==> src/rtl/bf_program_loader_pkg.sv <==
// Shared types for the Brainfuck program loader: the 4-bit opcode encoding
// (common with the control FSM) and the loader state encoding.
package bf_program_loader_pkg;

  typedef enum logic [3:0] {
    OP_HALT = 4'd0,
    OP_INC  = 4'd1,  // '>'
    OP_DEC  = 4'd2,  // '<'
    OP_ADD  = 4'd3,  // '+'
    OP_SUB  = 4'd4,  // '-'
    OP_OUT  = 4'd5,  // '.'
    OP_IN   = 4'd6,  // ','
    OP_JMP  = 4'd7,  // '['
    OP_JBK  = 4'd8   // ']'
  } opcode_e;

  typedef enum logic [2:0] {
    ST_LOAD  = 3'd0,
    ST_TERM  = 3'd1,
    ST_DONE  = 3'd2,
    ST_ERROR = 3'd3
  } state_e;

  localparam int CHAR_W = 8;

endpackage

==> src/rtl/bf_program_loader_if.sv <==
// Character-source / pmemory-write bundle of the program loader.
// master = the source feeding characters; slave = the loader itself.
interface bf_program_loader_if #(
  parameter int ADDR_W = 16
);
  logic [7:0]        char_in;
  logic              char_valid;
  logic              char_ready;
  logic              end_in;
  logic              restart;
  logic [ADDR_W-1:0] pm_addr;
  logic [3:0]        pm_data;
  logic              pm_wren;
  logic              input_done;
  logic [ADDR_W-1:0] prog_len;
  logic              err_overflow;
  logic              err_bracket;

  modport master (
    output char_in, char_valid, end_in, restart,
    input  char_ready, pm_addr, pm_data, pm_wren, input_done, prog_len,
           err_overflow, err_bracket
  );

  modport slave (
    input  char_in, char_valid, end_in, restart,
    output char_ready, pm_addr, pm_data, pm_wren, input_done, prog_len,
           err_overflow, err_bracket
  );
endinterface

==> src/rtl/bf_program_loader_char_decode.sv <==
// Combinational ASCII -> opcode decoder; is_cmd_o flags the eight command
// characters, everything else is a comment.
module bf_char_decode
  import bf_program_loader_pkg::*;
(
  input  logic [CHAR_W-1:0] char_i,
  output logic              is_cmd_o,
  output opcode_e           opcode_o
);

  always_comb begin
    // NOTE: every output gets a default first so no path leaves it unassigned (no latch).
    is_cmd_o = 1'b1;
    opcode_o = OP_HALT;
    unique case (char_i)
      8'h3E:   opcode_o = OP_INC;
      8'h3C:   opcode_o = OP_DEC;
      8'h2B:   opcode_o = OP_ADD;
      8'h2D:   opcode_o = OP_SUB;
      8'h2E:   opcode_o = OP_OUT;
      8'h2C:   opcode_o = OP_IN;
      8'h5B:   opcode_o = OP_JMP;
      8'h5D:   opcode_o = OP_JBK;
      default: is_cmd_o = 1'b0;
    endcase
  end

endmodule

==> src/rtl/bf_program_loader.sv <==
// Brainfuck program loader: filters and encodes source characters into
// consecutive pmemory words, appends HALT and checks bracket balance.
module bf_program_loader
  import bf_program_loader_pkg::*;
#(
  parameter int ADDR_W = 16,
  parameter int DEPTH  = 65536,
  parameter int NEST_W = 8
) (
  input  logic                clk,
  input  logic                rst_n,
  bf_program_loader_if.slave  bus
);

  localparam logic [ADDR_W-1:0] LAST_SLOT = ADDR_W'(DEPTH - 1);
  localparam logic [NEST_W-1:0] MAX_NEST  = {NEST_W{1'b1}};

  state_e            state_q;
  logic [ADDR_W-1:0] wptr_q;
  logic [NEST_W-1:0] depth_q;
  logic [ADDR_W-1:0] pm_addr_q;
  logic [3:0]        pm_data_q;
  logic              pm_wren_q;
  logic              input_done_q;
  logic [ADDR_W-1:0] prog_len_q;
  logic              err_overflow_q;
  logic              err_bracket_q;

  logic              is_cmd;
  opcode_e           opcode;
  logic              xfer;

  bf_char_decode u_decode (
    .char_i   (bus.char_in),
    .is_cmd_o (is_cmd),
    .opcode_o (opcode)
  );

  assign xfer = bus.char_valid && (state_q == ST_LOAD);

  // NOTE: sequential state uses non-blocking assignments so all registers update together.
  always_ff @(posedge clk or negedge rst_n) begin
    if (!rst_n) begin
      state_q        <= ST_LOAD;
      wptr_q         <= '0;
      depth_q        <= '0;
      pm_addr_q      <= '0;
      pm_data_q      <= '0;
      pm_wren_q      <= 1'b0;
      input_done_q   <= 1'b0;
      prog_len_q     <= '0;
      err_overflow_q <= 1'b0;
      err_bracket_q  <= 1'b0;
    end else begin
      pm_wren_q <= 1'b0;
      unique case (state_q)
        ST_LOAD: begin
          if (xfer && is_cmd) begin
            // A character error takes priority over a coincident end_in.
            if (wptr_q == LAST_SLOT) begin
              err_overflow_q <= 1'b1;
              state_q        <= ST_ERROR;
            end else if ((opcode == OP_JBK && depth_q == '0) ||
                         (opcode == OP_JMP && depth_q == MAX_NEST)) begin
              err_bracket_q <= 1'b1;
              state_q       <= ST_ERROR;
            end else begin
              pm_addr_q <= wptr_q;
              pm_data_q <= opcode;
              pm_wren_q <= 1'b1;
              wptr_q    <= wptr_q + ADDR_W'(1);
              if (opcode == OP_JMP) depth_q <= depth_q + NEST_W'(1);
              if (opcode == OP_JBK) depth_q <= depth_q - NEST_W'(1);
              if (bus.end_in) state_q <= ST_TERM;
            end
          end else if (bus.end_in) begin
            state_q <= ST_TERM;
          end
        end
        ST_TERM: begin
          pm_addr_q  <= wptr_q;
          pm_data_q  <= OP_HALT;
          pm_wren_q  <= 1'b1;
          prog_len_q <= wptr_q;
          if (depth_q != '0) begin
            err_bracket_q <= 1'b1;
            state_q       <= ST_ERROR;
          end else begin
            input_done_q <= 1'b1;
            state_q      <= ST_DONE;
          end
        end
        ST_DONE, ST_ERROR: begin
          if (bus.restart) begin
            state_q        <= ST_LOAD;
            wptr_q         <= '0;
            depth_q        <= '0;
            prog_len_q     <= '0;
            err_overflow_q <= 1'b0;
            err_bracket_q  <= 1'b0;
            input_done_q   <= 1'b0;
          end
        end
        default: state_q <= ST_LOAD;
      endcase
    end
  end

  assign bus.char_ready   = (state_q == ST_LOAD);
  assign bus.pm_addr      = pm_addr_q;
  assign bus.pm_data      = pm_data_q;
  assign bus.pm_wren      = pm_wren_q;
  assign bus.input_done   = input_done_q;
  assign bus.prog_len     = prog_len_q;
  assign bus.err_overflow = err_overflow_q;
  assign bus.err_bracket  = err_bracket_q;

endmodule

==> src/flat_wrapper.sv <==
// flat-port wrapper written by rule: the top's interface ports become plain ports
module bf_program_loader_flat import bf_program_loader_pkg::*;
#(
  parameter int ADDR_W = 16,
  parameter int DEPTH  = 65536,
  parameter int NEST_W = 8
)
  (clk, rst_n, bus_char_in, bus_char_valid, bus_end_in, bus_restart, bus_char_ready, bus_pm_addr, bus_pm_data, bus_pm_wren, bus_input_done, bus_prog_len, bus_err_overflow, bus_err_bracket);
  bf_program_loader_if #(.ADDR_W(ADDR_W)) bus_i ();
  input  logic clk;
  input  logic rst_n;
  input wire logic [$bits(bus_i.char_in)-1:0] bus_char_in;
  input wire logic [$bits(bus_i.char_valid)-1:0] bus_char_valid;
  input wire logic [$bits(bus_i.end_in)-1:0] bus_end_in;
  input wire logic [$bits(bus_i.restart)-1:0] bus_restart;
  output wire logic [$bits(bus_i.char_ready)-1:0] bus_char_ready;
  output wire logic [$bits(bus_i.pm_addr)-1:0] bus_pm_addr;
  output wire logic [$bits(bus_i.pm_data)-1:0] bus_pm_data;
  output wire logic [$bits(bus_i.pm_wren)-1:0] bus_pm_wren;
  output wire logic [$bits(bus_i.input_done)-1:0] bus_input_done;
  output wire logic [$bits(bus_i.prog_len)-1:0] bus_prog_len;
  output wire logic [$bits(bus_i.err_overflow)-1:0] bus_err_overflow;
  output wire logic [$bits(bus_i.err_bracket)-1:0] bus_err_bracket;
  assign bus_i.char_in = bus_char_in;
  assign bus_i.char_valid = bus_char_valid;
  assign bus_i.end_in = bus_end_in;
  assign bus_i.restart = bus_restart;
  assign bus_char_ready = bus_i.char_ready;
  assign bus_pm_addr = bus_i.pm_addr;
  assign bus_pm_data = bus_i.pm_data;
  assign bus_pm_wren = bus_i.pm_wren;
  assign bus_input_done = bus_i.input_done;
  assign bus_prog_len = bus_i.prog_len;
  assign bus_err_overflow = bus_i.err_overflow;
  assign bus_err_bracket = bus_i.err_bracket;
  bf_program_loader #(.ADDR_W(ADDR_W), .DEPTH(DEPTH), .NEST_W(NEST_W)) u_core (.clk(clk), .rst_n(rst_n), .bus(bus_i));
endmodule
==> config.mk <==
export PLATFORM = asap7
export DESIGN_NAME = bf_program_loader_flat
export DESIGN_NICKNAME = d
export VERILOG_FILES = /design/src/rtl/bf_program_loader_pkg.sv /design/src/rtl/bf_program_loader_if.sv /design/src/rtl/bf_program_loader_char_decode.sv /design/src/rtl/bf_program_loader.sv /design/src/flat_wrapper.sv
export SDC_FILE = /design/constraint.sdc
export NUM_CORES = 1
export LEC_CHECK = 0
export ABC_CLOCK_PERIOD_IN_PS = 830
export BUFFER_PORTS_ARGS = -buffer_cell BUFx2_ASAP7_75t_R
export CORE_UTILIZATION = 30
export CORNER = TC
export DETAILED_ROUTE_END_ITERATION = 6
export GPL_TIMING_DRIVEN = 0
export SYNTH_ARGS = -nofsm -noshare
export SYNTH_HDL_FRONTEND = slang
export SYNTH_SLANG_ARGS = --single-unit
==> constraint.sdc <==
# times in ps, capacitances in fF
create_clock -name clk -period 830 [get_ports clk]
set_clock_uncertainty 20 [all_clocks]
set_input_delay 83 -clock clk [delete_from_list [all_inputs] [get_ports clk]]
set_output_delay 83 -clock clk [all_outputs]
set_load 1 [all_outputs]
==> Word-level counts from Yosys, hierarchy flattened <==
Cells that the tools add are included.
{ "word_totals": {"register_bits": 67, "inputBits": 13, "output_inout_bits": 41} }
{ "classes": {"add_sub_neg": 3, "n_eq_ne": 24, "muxes": 45, "n_reduce_logical": 21} }
{ "ops": {"columns": ["op", "count"], "rows": [
  ["$mux 16", 7],
  ["$pmux 16 s2", 3],
  ["$eq 8x6->1 const B", 6],
  ["$mux 8", 6],
  ["$pmux 4 s8", 1],
  ["$add 16x1->16 const B", 1],
  ["$eq 16x16->1 const B", 1],
  ["$eq 8x7->1 const B", 2],
  ["$pmux 8 s2", 1],
  ["$mux 3", 5],
  ["$mux 1", 13],
  ["$mux 4", 3],
  ["$reduce_and 6->1", 2],
  ["$pmux 3 s3", 1],
  ["$add 8x1->8 const B", 1],
  ["$eq 8x8->1 const B", 1],
  ["$logic_not 8->1", 1],
  ["$ne 2x1->1 const B", 4],
  ["$ne 2x2->1 const B", 4],
  ["$pmux 4 s2", 1],
  ["$reduce_and 4->1", 2],
  ["$reduce_bool 8->1", 1],
  ["$reduce_or 8->1", 1],
  ["$sub 8x1->8 const B", 1],
  ["16 further kinds", 24]
]} }

==> Logic depth before layout (Yosys ltp) <==
Gate-level depths: netlist of the first run.
{ "depth": {"ltp_word": 9, "ltp_mapped": 12} }

==> Modules after synthesis <==
A second synthesis of the first run with hierarchy kept.
{ "hier_totals": {"hier_cells": 371, "area_unflattened_um2": 53.407} }
{ "by_module_without_submodules": {"columns": ["module", "instances", "cells_each", "area_per_inst_um2", "seq_area_each_um2"], "rows": [
  ["bf_program_loader", 1, 343, 50.797, 25.019],
  ["bf_char_decode", 1, 28, 2.610, 0.000]
]} }

==> Least setup slack after synthesis of the first run <==
No wires, ideal clock.
{ "synth_path": {"kind": "register -> register", "start": "register u_core.wptr_q[3]", "end": "register u_core.pm_addr_q[13] (netlist: u_core.bus.pm_addr[13])", "setup_ps": 18.8, "arrival_time_ps": 393.5, "t_required_ps": 791.2, "path_slack_ps": 397.7, "path_stages_with_launch": 10, "n_path_buf": 2, "period_less_slack_ps": 432.3, "path_cell_list": "DFFASRHQNx1 > OR5x1 > OR5x1 > OR4x2 > AND4x2 > AO21x1 > BUFx6f > BUFx6f > NAND2x1 > OA21x2"} }
{ "synth_via": {"elab_chain_cells": 3} }
{ "synth_lines": {"columns": ["item", "line_no", "text"], "rows": [
  ["from (decl)", "bf_program_loader.sv:19", "logic [ADDR_W-1:0] wptr_q;"],
  ["from (signal assigned)", "bf_program_loader.sv:71", "wptr_q <= wptr_q + ADDR_W'(1);"],
  ["$eq 16x16->1", "bf_program_loader.sv:60", "if (wptr_q == LAST_SLOT) begin"],
  ["$ne 2x2->1 (no line)", null, null],
  ["$reduce_and 4->1 (no line)", null, null],
  ["to (signal assigned)", "bf_program_loader.sv:68", "pm_addr_q <= wptr_q;"],
  ["to (signal assigned)", "bf_program_loader.sv:81", "pm_addr_q <= wptr_q;"],
  ["to (decl)", "bf_program_loader.sv:21", "logic [ADDR_W-1:0] pm_addr_q;"]
]} }
No other way between the ends.
A chain may end at the register's enable or synchronous reset.

==> Final worst setup path of the first run <==
{ "layout_path": {"start": "register u_core.wptr_q[2]", "end": "register u_core.pm_addr_q[12] (netlist: u_core.bus.pm_addr[12])"} }
Same word-level chain as after synthesis.

==> results of run 1 <==
area by class of cell:
type	instances	area share (%)
Clock buffer	13	2.66
Timing Repair Buffer	55	6.90
Inverter	58	3.88
Buffer	26	3.77
Clock inverter	3	0.469
Tap cell	96	4.29
Tie cell	66	4.42
Multi-Input combinational cell	213	35.3
Sequential cell	66	38.3
per-stage QoR:
step / power (mW) / std cells / hold slack [ps] / util, % / setup WS (ps)
floorplan: 0.225 / 429 / 35.6 / - / 398
detailed placement: 0.262 / 578 / 37.5 / 36.5 / 347
finish: 0.337 / 596 / 2.87 / 38.1 / 360
global route: 0.352 / 596 / 1.06 / 38.1 / 352
CTS: 0.340 / 594 / 33.9 / 37.7 / 365
global placement: 0.261 / 578 / 37.8 / 36.5 / 350
worst paths after layout:
kind / startpoint / to / slack (ps) / cells after the start
worst max-delay path: u_core.wptr_q[2]$_DFFE_PN0P_ / u_core.bus.pm_addr[12]$_DFFE_PN0P_ / 360 / 9
worst min-delay path: rst_n / u_core.bus.pm_addr[12]$_DFFE_PN0P_ / 3 / 1
worst max register to register: u_core.wptr_q[2]$_DFFE_PN0P_ / u_core.bus.pm_addr[12]$_DFFE_PN0P_ / 360 / 9
worst min register to register: u_core.bus.prog_len[10]$_DFFE_PN0P_ / u_core.bus.prog_len[10]$_DFFE_PN0P_ / 37 / 1
max in group asynchronous: rst_n / u_core.bus.prog_len[0]$_DFFE_PN0P_ / 687 / 3
min in group clk: bus_restart / u_core.bus.err_bracket$_DFFE_PN0P_ / 36 / 4
per-layer routing:
layer,GRT usage (%),vias to the layer above
M6,0,0
M1,-,1438
M5,1.16,0
M3,11.4,181
M7,0,-
M2,12.1,2069
M4,2.67,37
worst reg2reg max path, stage by stage (launching register included):
cell and delay (ps):
DFFASRHQNx1 84, OR5x1 69, OR5x1 68, OR4x2 64, AND4x2 34, AO21x1 27, BUFx6f 22, BUFx6f 26
NAND2x1 14, OA21x2 24
registers in the layout, indices dropped and copies added, names as in the netlist:
signal and cells:
u_core.bus.pm_addr 16, u_core.bus.prog_len 16, u_core.wptr_q 16, u_core.depth_q 8, u_core.bus.pm_data 4, u_core.state_q 2
u_core.bus.err_bracket 1, u_core.bus.err_overflow 1, u_core.bus.input_done 1, u_core.bus.pm_wren 1
power by group through the flow:
stage	registers [mW]	clock network, mW	logic [mW]
after floorplan	0.108	0	0.117
after global placement	0.110	0	0.151
after detailed placement	0.110	0	0.153
after CTS	0.108	0.0794	0.153
after global routing	0.108	0.0823	0.161
final	0.107	0.0777	0.152
Yosys cell counts, types with 2 or more instances:
library cell / count
NAND2x1: 32
AND5x1: 3
AOI21x1: 9
OA31x2: 2
XNOR2x2: 2
BUFx6f: 4
OR3x1: 13
OR2x2: 11
AO21x1: 15
OAI22x1: 20
INVx1: 58
OAI21x1: 19
BUFx2: 17
OA21x2: 17
OA211x2: 12
NOR2x1: 3
DFFASRHQNx1: 66
AO32x1: 5
BUFx3: 3
NAND3x1: 4
AND3x1: 10
OR4x1: 5
OR5x1: 8
AND2x2: 9
AND4x1: 6
logic make-up after synthesis:
logic type / Yosys count / share of synthesized area, %
buffers and inverters: 84 / 9.41
other: 1 / 0.0823
DFF: 66 / 47.1
AOI/OAI and AO/OA: 102 / 22.8
xor gates and xnor gates: 4 / 1.23
adders and majority gates: 1 / 0.384
and+or+nand+nor: 106 / 19.0
==> impl_metrics.ini, run 1 <==
[sta]
slew_headroom_pct = 70.0
worstMarginPinSlew_ps = 96.0
min_period_ps = 470
hold_viol_final = 0
fin_crit_sh_pct = 56.6
tns_ps = 0
maxSlewViolCount = 0
setup_viol_count_final = 0
clock.fmax_ghz = 2.13
rsz0062_at_grt = no

[yosys]
ys_ff_latch = 66
synthFlopType = DFFASRHQNx1
synth_top_area_share_pct = 47.1
yosysSeqAreaShare_pct = 47.1
async_flop_share_pct = 100
yosysTopAreaCell = DFFASRHQNx1
synth_area_um2 = 53.1
ys_top_cells_by_area = DFFASRHQNx1 (47%), OAI22x1 (5.5%), NAND2x1 (5.3%)
netlist_instances = 364
syn_area_per_cell_um2 = 0.146
ys_warn_count = 1
synthDistinctLibCells = 36

[clock_network]
cts_made_buffers = 9
cts_max_level = 3
cts_sinks = 66
cts_tree = built
holdBufCountCts = 0
clkLatencyLatePin_ps = 63
cts_resized = 0
cts_buffer_depth = 2
post-cts-setup-buffers = 0
root_buffer = BUFx4
clkSlewWorstSetupHoldPaths_ps = 23

[global_routing]
grt_max_degree = 67
grt_pass1_wl_um = 1670
grtUsageTotal_pct = 5.61
grt-ovfl-total = 0
first_global_vias = 3495

[detailed_routing]
wl_per_cell_um = 1.75
wirelength_m2_um = 401
first_pass_iters = 3
wl_m4_um = 95
drt_iter0_drc = 119
top_layer = M5
viasPerCell = 6.25
postRouteAntennaNets = 0
route.m3.wl_um = 525
vias = 3725
finalWirelength_um = 1040
route.detailed.drc = 0

[finish]
mostFrequentLayoutCell = BUFx2
syn2layout_area_growth_pct = 22.9
final-seq-area_um2 = 25.0
drive_above_1_share_pct = 30.8
multi_input_area_um2 = 23.1
nFillCells = 851
nets = 509
final_cell_mix = BUFx2 (70), DFFASRHQNx1 (66), TIEHIx1 (66)
antenna_cells = 0
stdcell_area_um2 = 65.3

[floorplan]
fp-row-count = 48
die_area_um2 = 234
ioPinCount = 54
start_util_pct = 31.0
die_w_um = 15.3
core_um2 = 171
die_h_um = 15.3

[placement]
gp_congestion = 0.525
io_buffers = 53
placedInstanceArea_um2 = 62.6
post-dp-hpwl_um = 779

[critical_path]
worstPathArrival_ps = 497
crit_family = simple AND/OR/NAND/NOR gates
crit_path_start_kind = flip-flop
cp_max_fo = 10
slowest_stage = DFFASRHQNx1
crit_chain = OR5x1 -> OR5x1 -> OR4x2 -> AND4x2 -> AO21x1 -> BUFx6f -> BUFx6f -> NAND2x1 -> OA21x2
crit_required_ps = 857
cp_num_buf_inv = 2
crit_path_max_incr_delay_ps = 84
cp-end-kind = flip-flop
critical_path_class = flip-flop to flip-flop

[power_and_ir_drop]
p_switching_mw = 0.129
p_leak_nw = 48.5
pwr-share-comb_pct = 45.1
p_clk_share_pct = 23.1
p_sw_share_pct = 38.2
p_seq_share_pct = 31.8
irDropWorstVdd_v = 0.00155
intPower_mw = 0.208
power.density_mw_per_mm2 = 5160

[worst_hold_path]
hp-class = input port to async pin

[flow_run]
max_cap_viol_count = 0

[outcome]
status = finished, final reports clean
Note: power is estimated with default switching activity, not from simulation.
==> run 2: changes to the inputs <==
--- a/config.mk
+++ b/config.mk
@@ -5,7 +5,7 @@
 export SDC_FILE = /design/constraint.sdc
 export NUM_CORES = 1
 export LEC_CHECK = 0
-export ABC_CLOCK_PERIOD_IN_PS = 830
+export ABC_CLOCK_PERIOD_IN_PS = 410
 export BUFFER_PORTS_ARGS = -buffer_cell BUFx2_ASAP7_75t_R
 export CORE_UTILIZATION = 30
 export CORNER = TC
==> constraint.sdc (replaced) <==
# times in ps, capacitances in fF
create_clock -name clk -period 410 [get_ports clk]
set_clock_uncertainty 20 [all_clocks]
set_input_delay 41 -clock clk [delete_from_list [all_inputs] [get_ports clk]]
set_output_delay 41 -clock clk [all_outputs]
set_load 1 [all_outputs]
==> impl_metrics.ini, run 2 (synthesized netlist as in run 1, its figures left out) <==
[sta]
rsz0062_at_grt = yes
slew_headroom_pct = 71.3
postLayoutSetupSlackWorst_ps = -8.11
worstMarginPinSlew_ps = 91.9
hold_viol_final = 0
fin_crit_sh_pct = 102
clock.fmax_ghz = 2.39
min_period_ps = 418
setup_viol_count_final = 28
maxSlewViolCount = 0

[critical_path]
crit_path_start_kind = flip-flop
crit_chain = BUFx6f -> OR5x1 -> OR5x1 -> OR4x2 -> AND4x2 -> AO21x1 -> BUFx6f -> BUFx12f -> NAND2x2 -> OA21x2
crit_path_max_incr_delay_ps = 62
critical_path_class = flip-flop to flip-flop
cp_num_buf_inv = 3
worstPathArrival_ps = 445
cp-end-kind = flip-flop
cp_max_fo = 5
crit_family = simple AND/OR/NAND/NOR gates
crit_required_ps = 437
slowest_stage = DFFASRHQNx1

[clock_network]
cts_sinks = 66
cts_tree = built
clkSlewWorstSetupHoldPaths_ps = 22
clkLatencyLatePin_ps = 64
cts_made_buffers = 9
cts_max_level = 3
cts_buffer_depth = 2
root_buffer = BUFx4

[floorplan]
ioPinCount = 54
die_w_um = 15.3
start_util_pct = 31.0
fp-row-count = 48
die_h_um = 15.3
die_area_um2 = 234
core_um2 = 171

[detailed_routing]
wirelength_m2_um = 437
postRouteAntennaNets = 0
route.detailed.drc = 0
wl_per_cell_um = 1.78
first_pass_iters = 4
viasPerCell = 6.29
route.m3.wl_um = 546
drt_iter0_drc = 90
wl_m4_um = 100
vias = 3890
finalWirelength_um = 1100

[placement]
gp_congestion = 0.532
post-dp-hpwl_um = 783
io_buffers = 53
placedInstanceArea_um2 = 63.0

[finish]
nFillCells = 853
nets = 532
drive_above_1_share_pct = 35.1
mostFrequentLayoutCell = BUFx2
final_cell_mix = BUFx2 (75), DFFASRHQNx1 (66), TIEHIx1 (66)
final-seq-area_um2 = 25.0
antenna_cells = 0
syn2layout_area_growth_pct = 26.9
stdcell_area_um2 = 67.4
multi_input_area_um2 = 23.4
final_core_util_pct = 39.3

[power_and_ir_drop]
power.density_mw_per_mm2 = 10100
irDropWorstVdd_v = 0.00261
p_leak_nw = 52.4

[global_routing]
grt-ovfl-total = 0
grtUsageTotal_pct = 5.95
first_global_vias = 3626
grt_pass1_wl_um = 1770
grt_max_degree = 67

[outcome]
violations = setup timing
status = complete, but fails checks

[worst_hold_path]
hp-class = input port to flip-flop

[flow_run]
max_cap_viol_count = 0
==> run 2: timing repair <==
| item | 4_1_cts | 5_1_grt |
|---|---|---|
| cloned | 1 | 1 |
| hold buffers | 2 | 4 |
| setup endpoints to repair | 42 | 46 |
| pin swaps | 7 | 6 |
| hold endpoints to repair | 4 | 17 |
| setup buffers | 11 | 7 |
| gates resized for setup | 6 | 5 |
==> run 2: worst paths after layout <==
| path | from | endpoint | slack, ps | cells past startpoint |
|---|---|---|---|---|
| worst max-delay path | u_core.wptr_q[1]$_DFFE_PN0P_ | u_core.bus.pm_addr[14]$_DFFE_PN0P_ | -8 | 10 |
| worst min-delay path | bus_char_valid | u_core.state_q[1]$_DFFE_PN0P_ | 8 | 3 |
| worst max register to register | u_core.wptr_q[1]$_DFFE_PN0P_ | u_core.bus.pm_addr[14]$_DFFE_PN0P_ | -8 | 10 |
| worst min register to register | u_core.bus.prog_len[1]$_DFFE_PN0P_ | u_core.bus.prog_len[1]$_DFFE_PN0P_ | 37 | 1 |
| max in group asynchronous | rst_n | u_core.bus.pm_data[2]$_DFFE_PN0P_ | 296 | 6 |
| min in group asynchronous | rst_n | u_core.bus.pm_wren$_DFF_PN0_ | 12 | 5 |
==> run 2: metrics by stage <==
stage	setup slack, ps	TNS, ps	hold slack [ps]	cells	total power [mW]
global route	-21.4	-578	5.61	618	0.714
global placement	-40.6	-945	37.6	578	0.536
CTS	-21.4	-649	6.67	606	0.682
finish	-8.11	-168	7.63	618	0.683
floorplan	-15.5	-208	-0.163	429	0.463
detailed placement	-40.9	-977	37.0	578	0.539
==> run 2: per-layer routing <==
layer	part of all wire, %	GRT usage [%]
M3	50	11.9
M5	1.5	1.14
M6	0	0
M4	9.1	2.87
M7	0	0
M2	40	13.2
==> run 2: cell type report <==
class | instances | area share [%]
clock buffers | 11 | 1.77
tie cells | 66 | 4.28
inverters | 58 | 3.76
clock inverters | 4 | 0.476
repair buffers | 80 | 9.88
plain buffers | 24 | 3.83
multi-input cells | 213 | 34.7
well taps | 96 | 4.15
flip-flops and latches | 66 | 37.1
==> run 2: tightest hold or removal path: cells and delay by family <==
family / cells / cell delay (ps)
AND/OR/NAND/NOR: 1 / 20
AO/OA/AOI/OAI: 1 / 27
buffers and inverters: 1 / 17
==> run 2: report_power, final <==
part / total, mW / switching, mW / internal (mW)
Clock: 0.126 / 0.0703 / 0.0561
Combinational: 0.340 / 0.180 / 0.161
Sequential: 0.216 / 0.0175 / 0.199
Total: 0.683 / 0.267 / 0.416
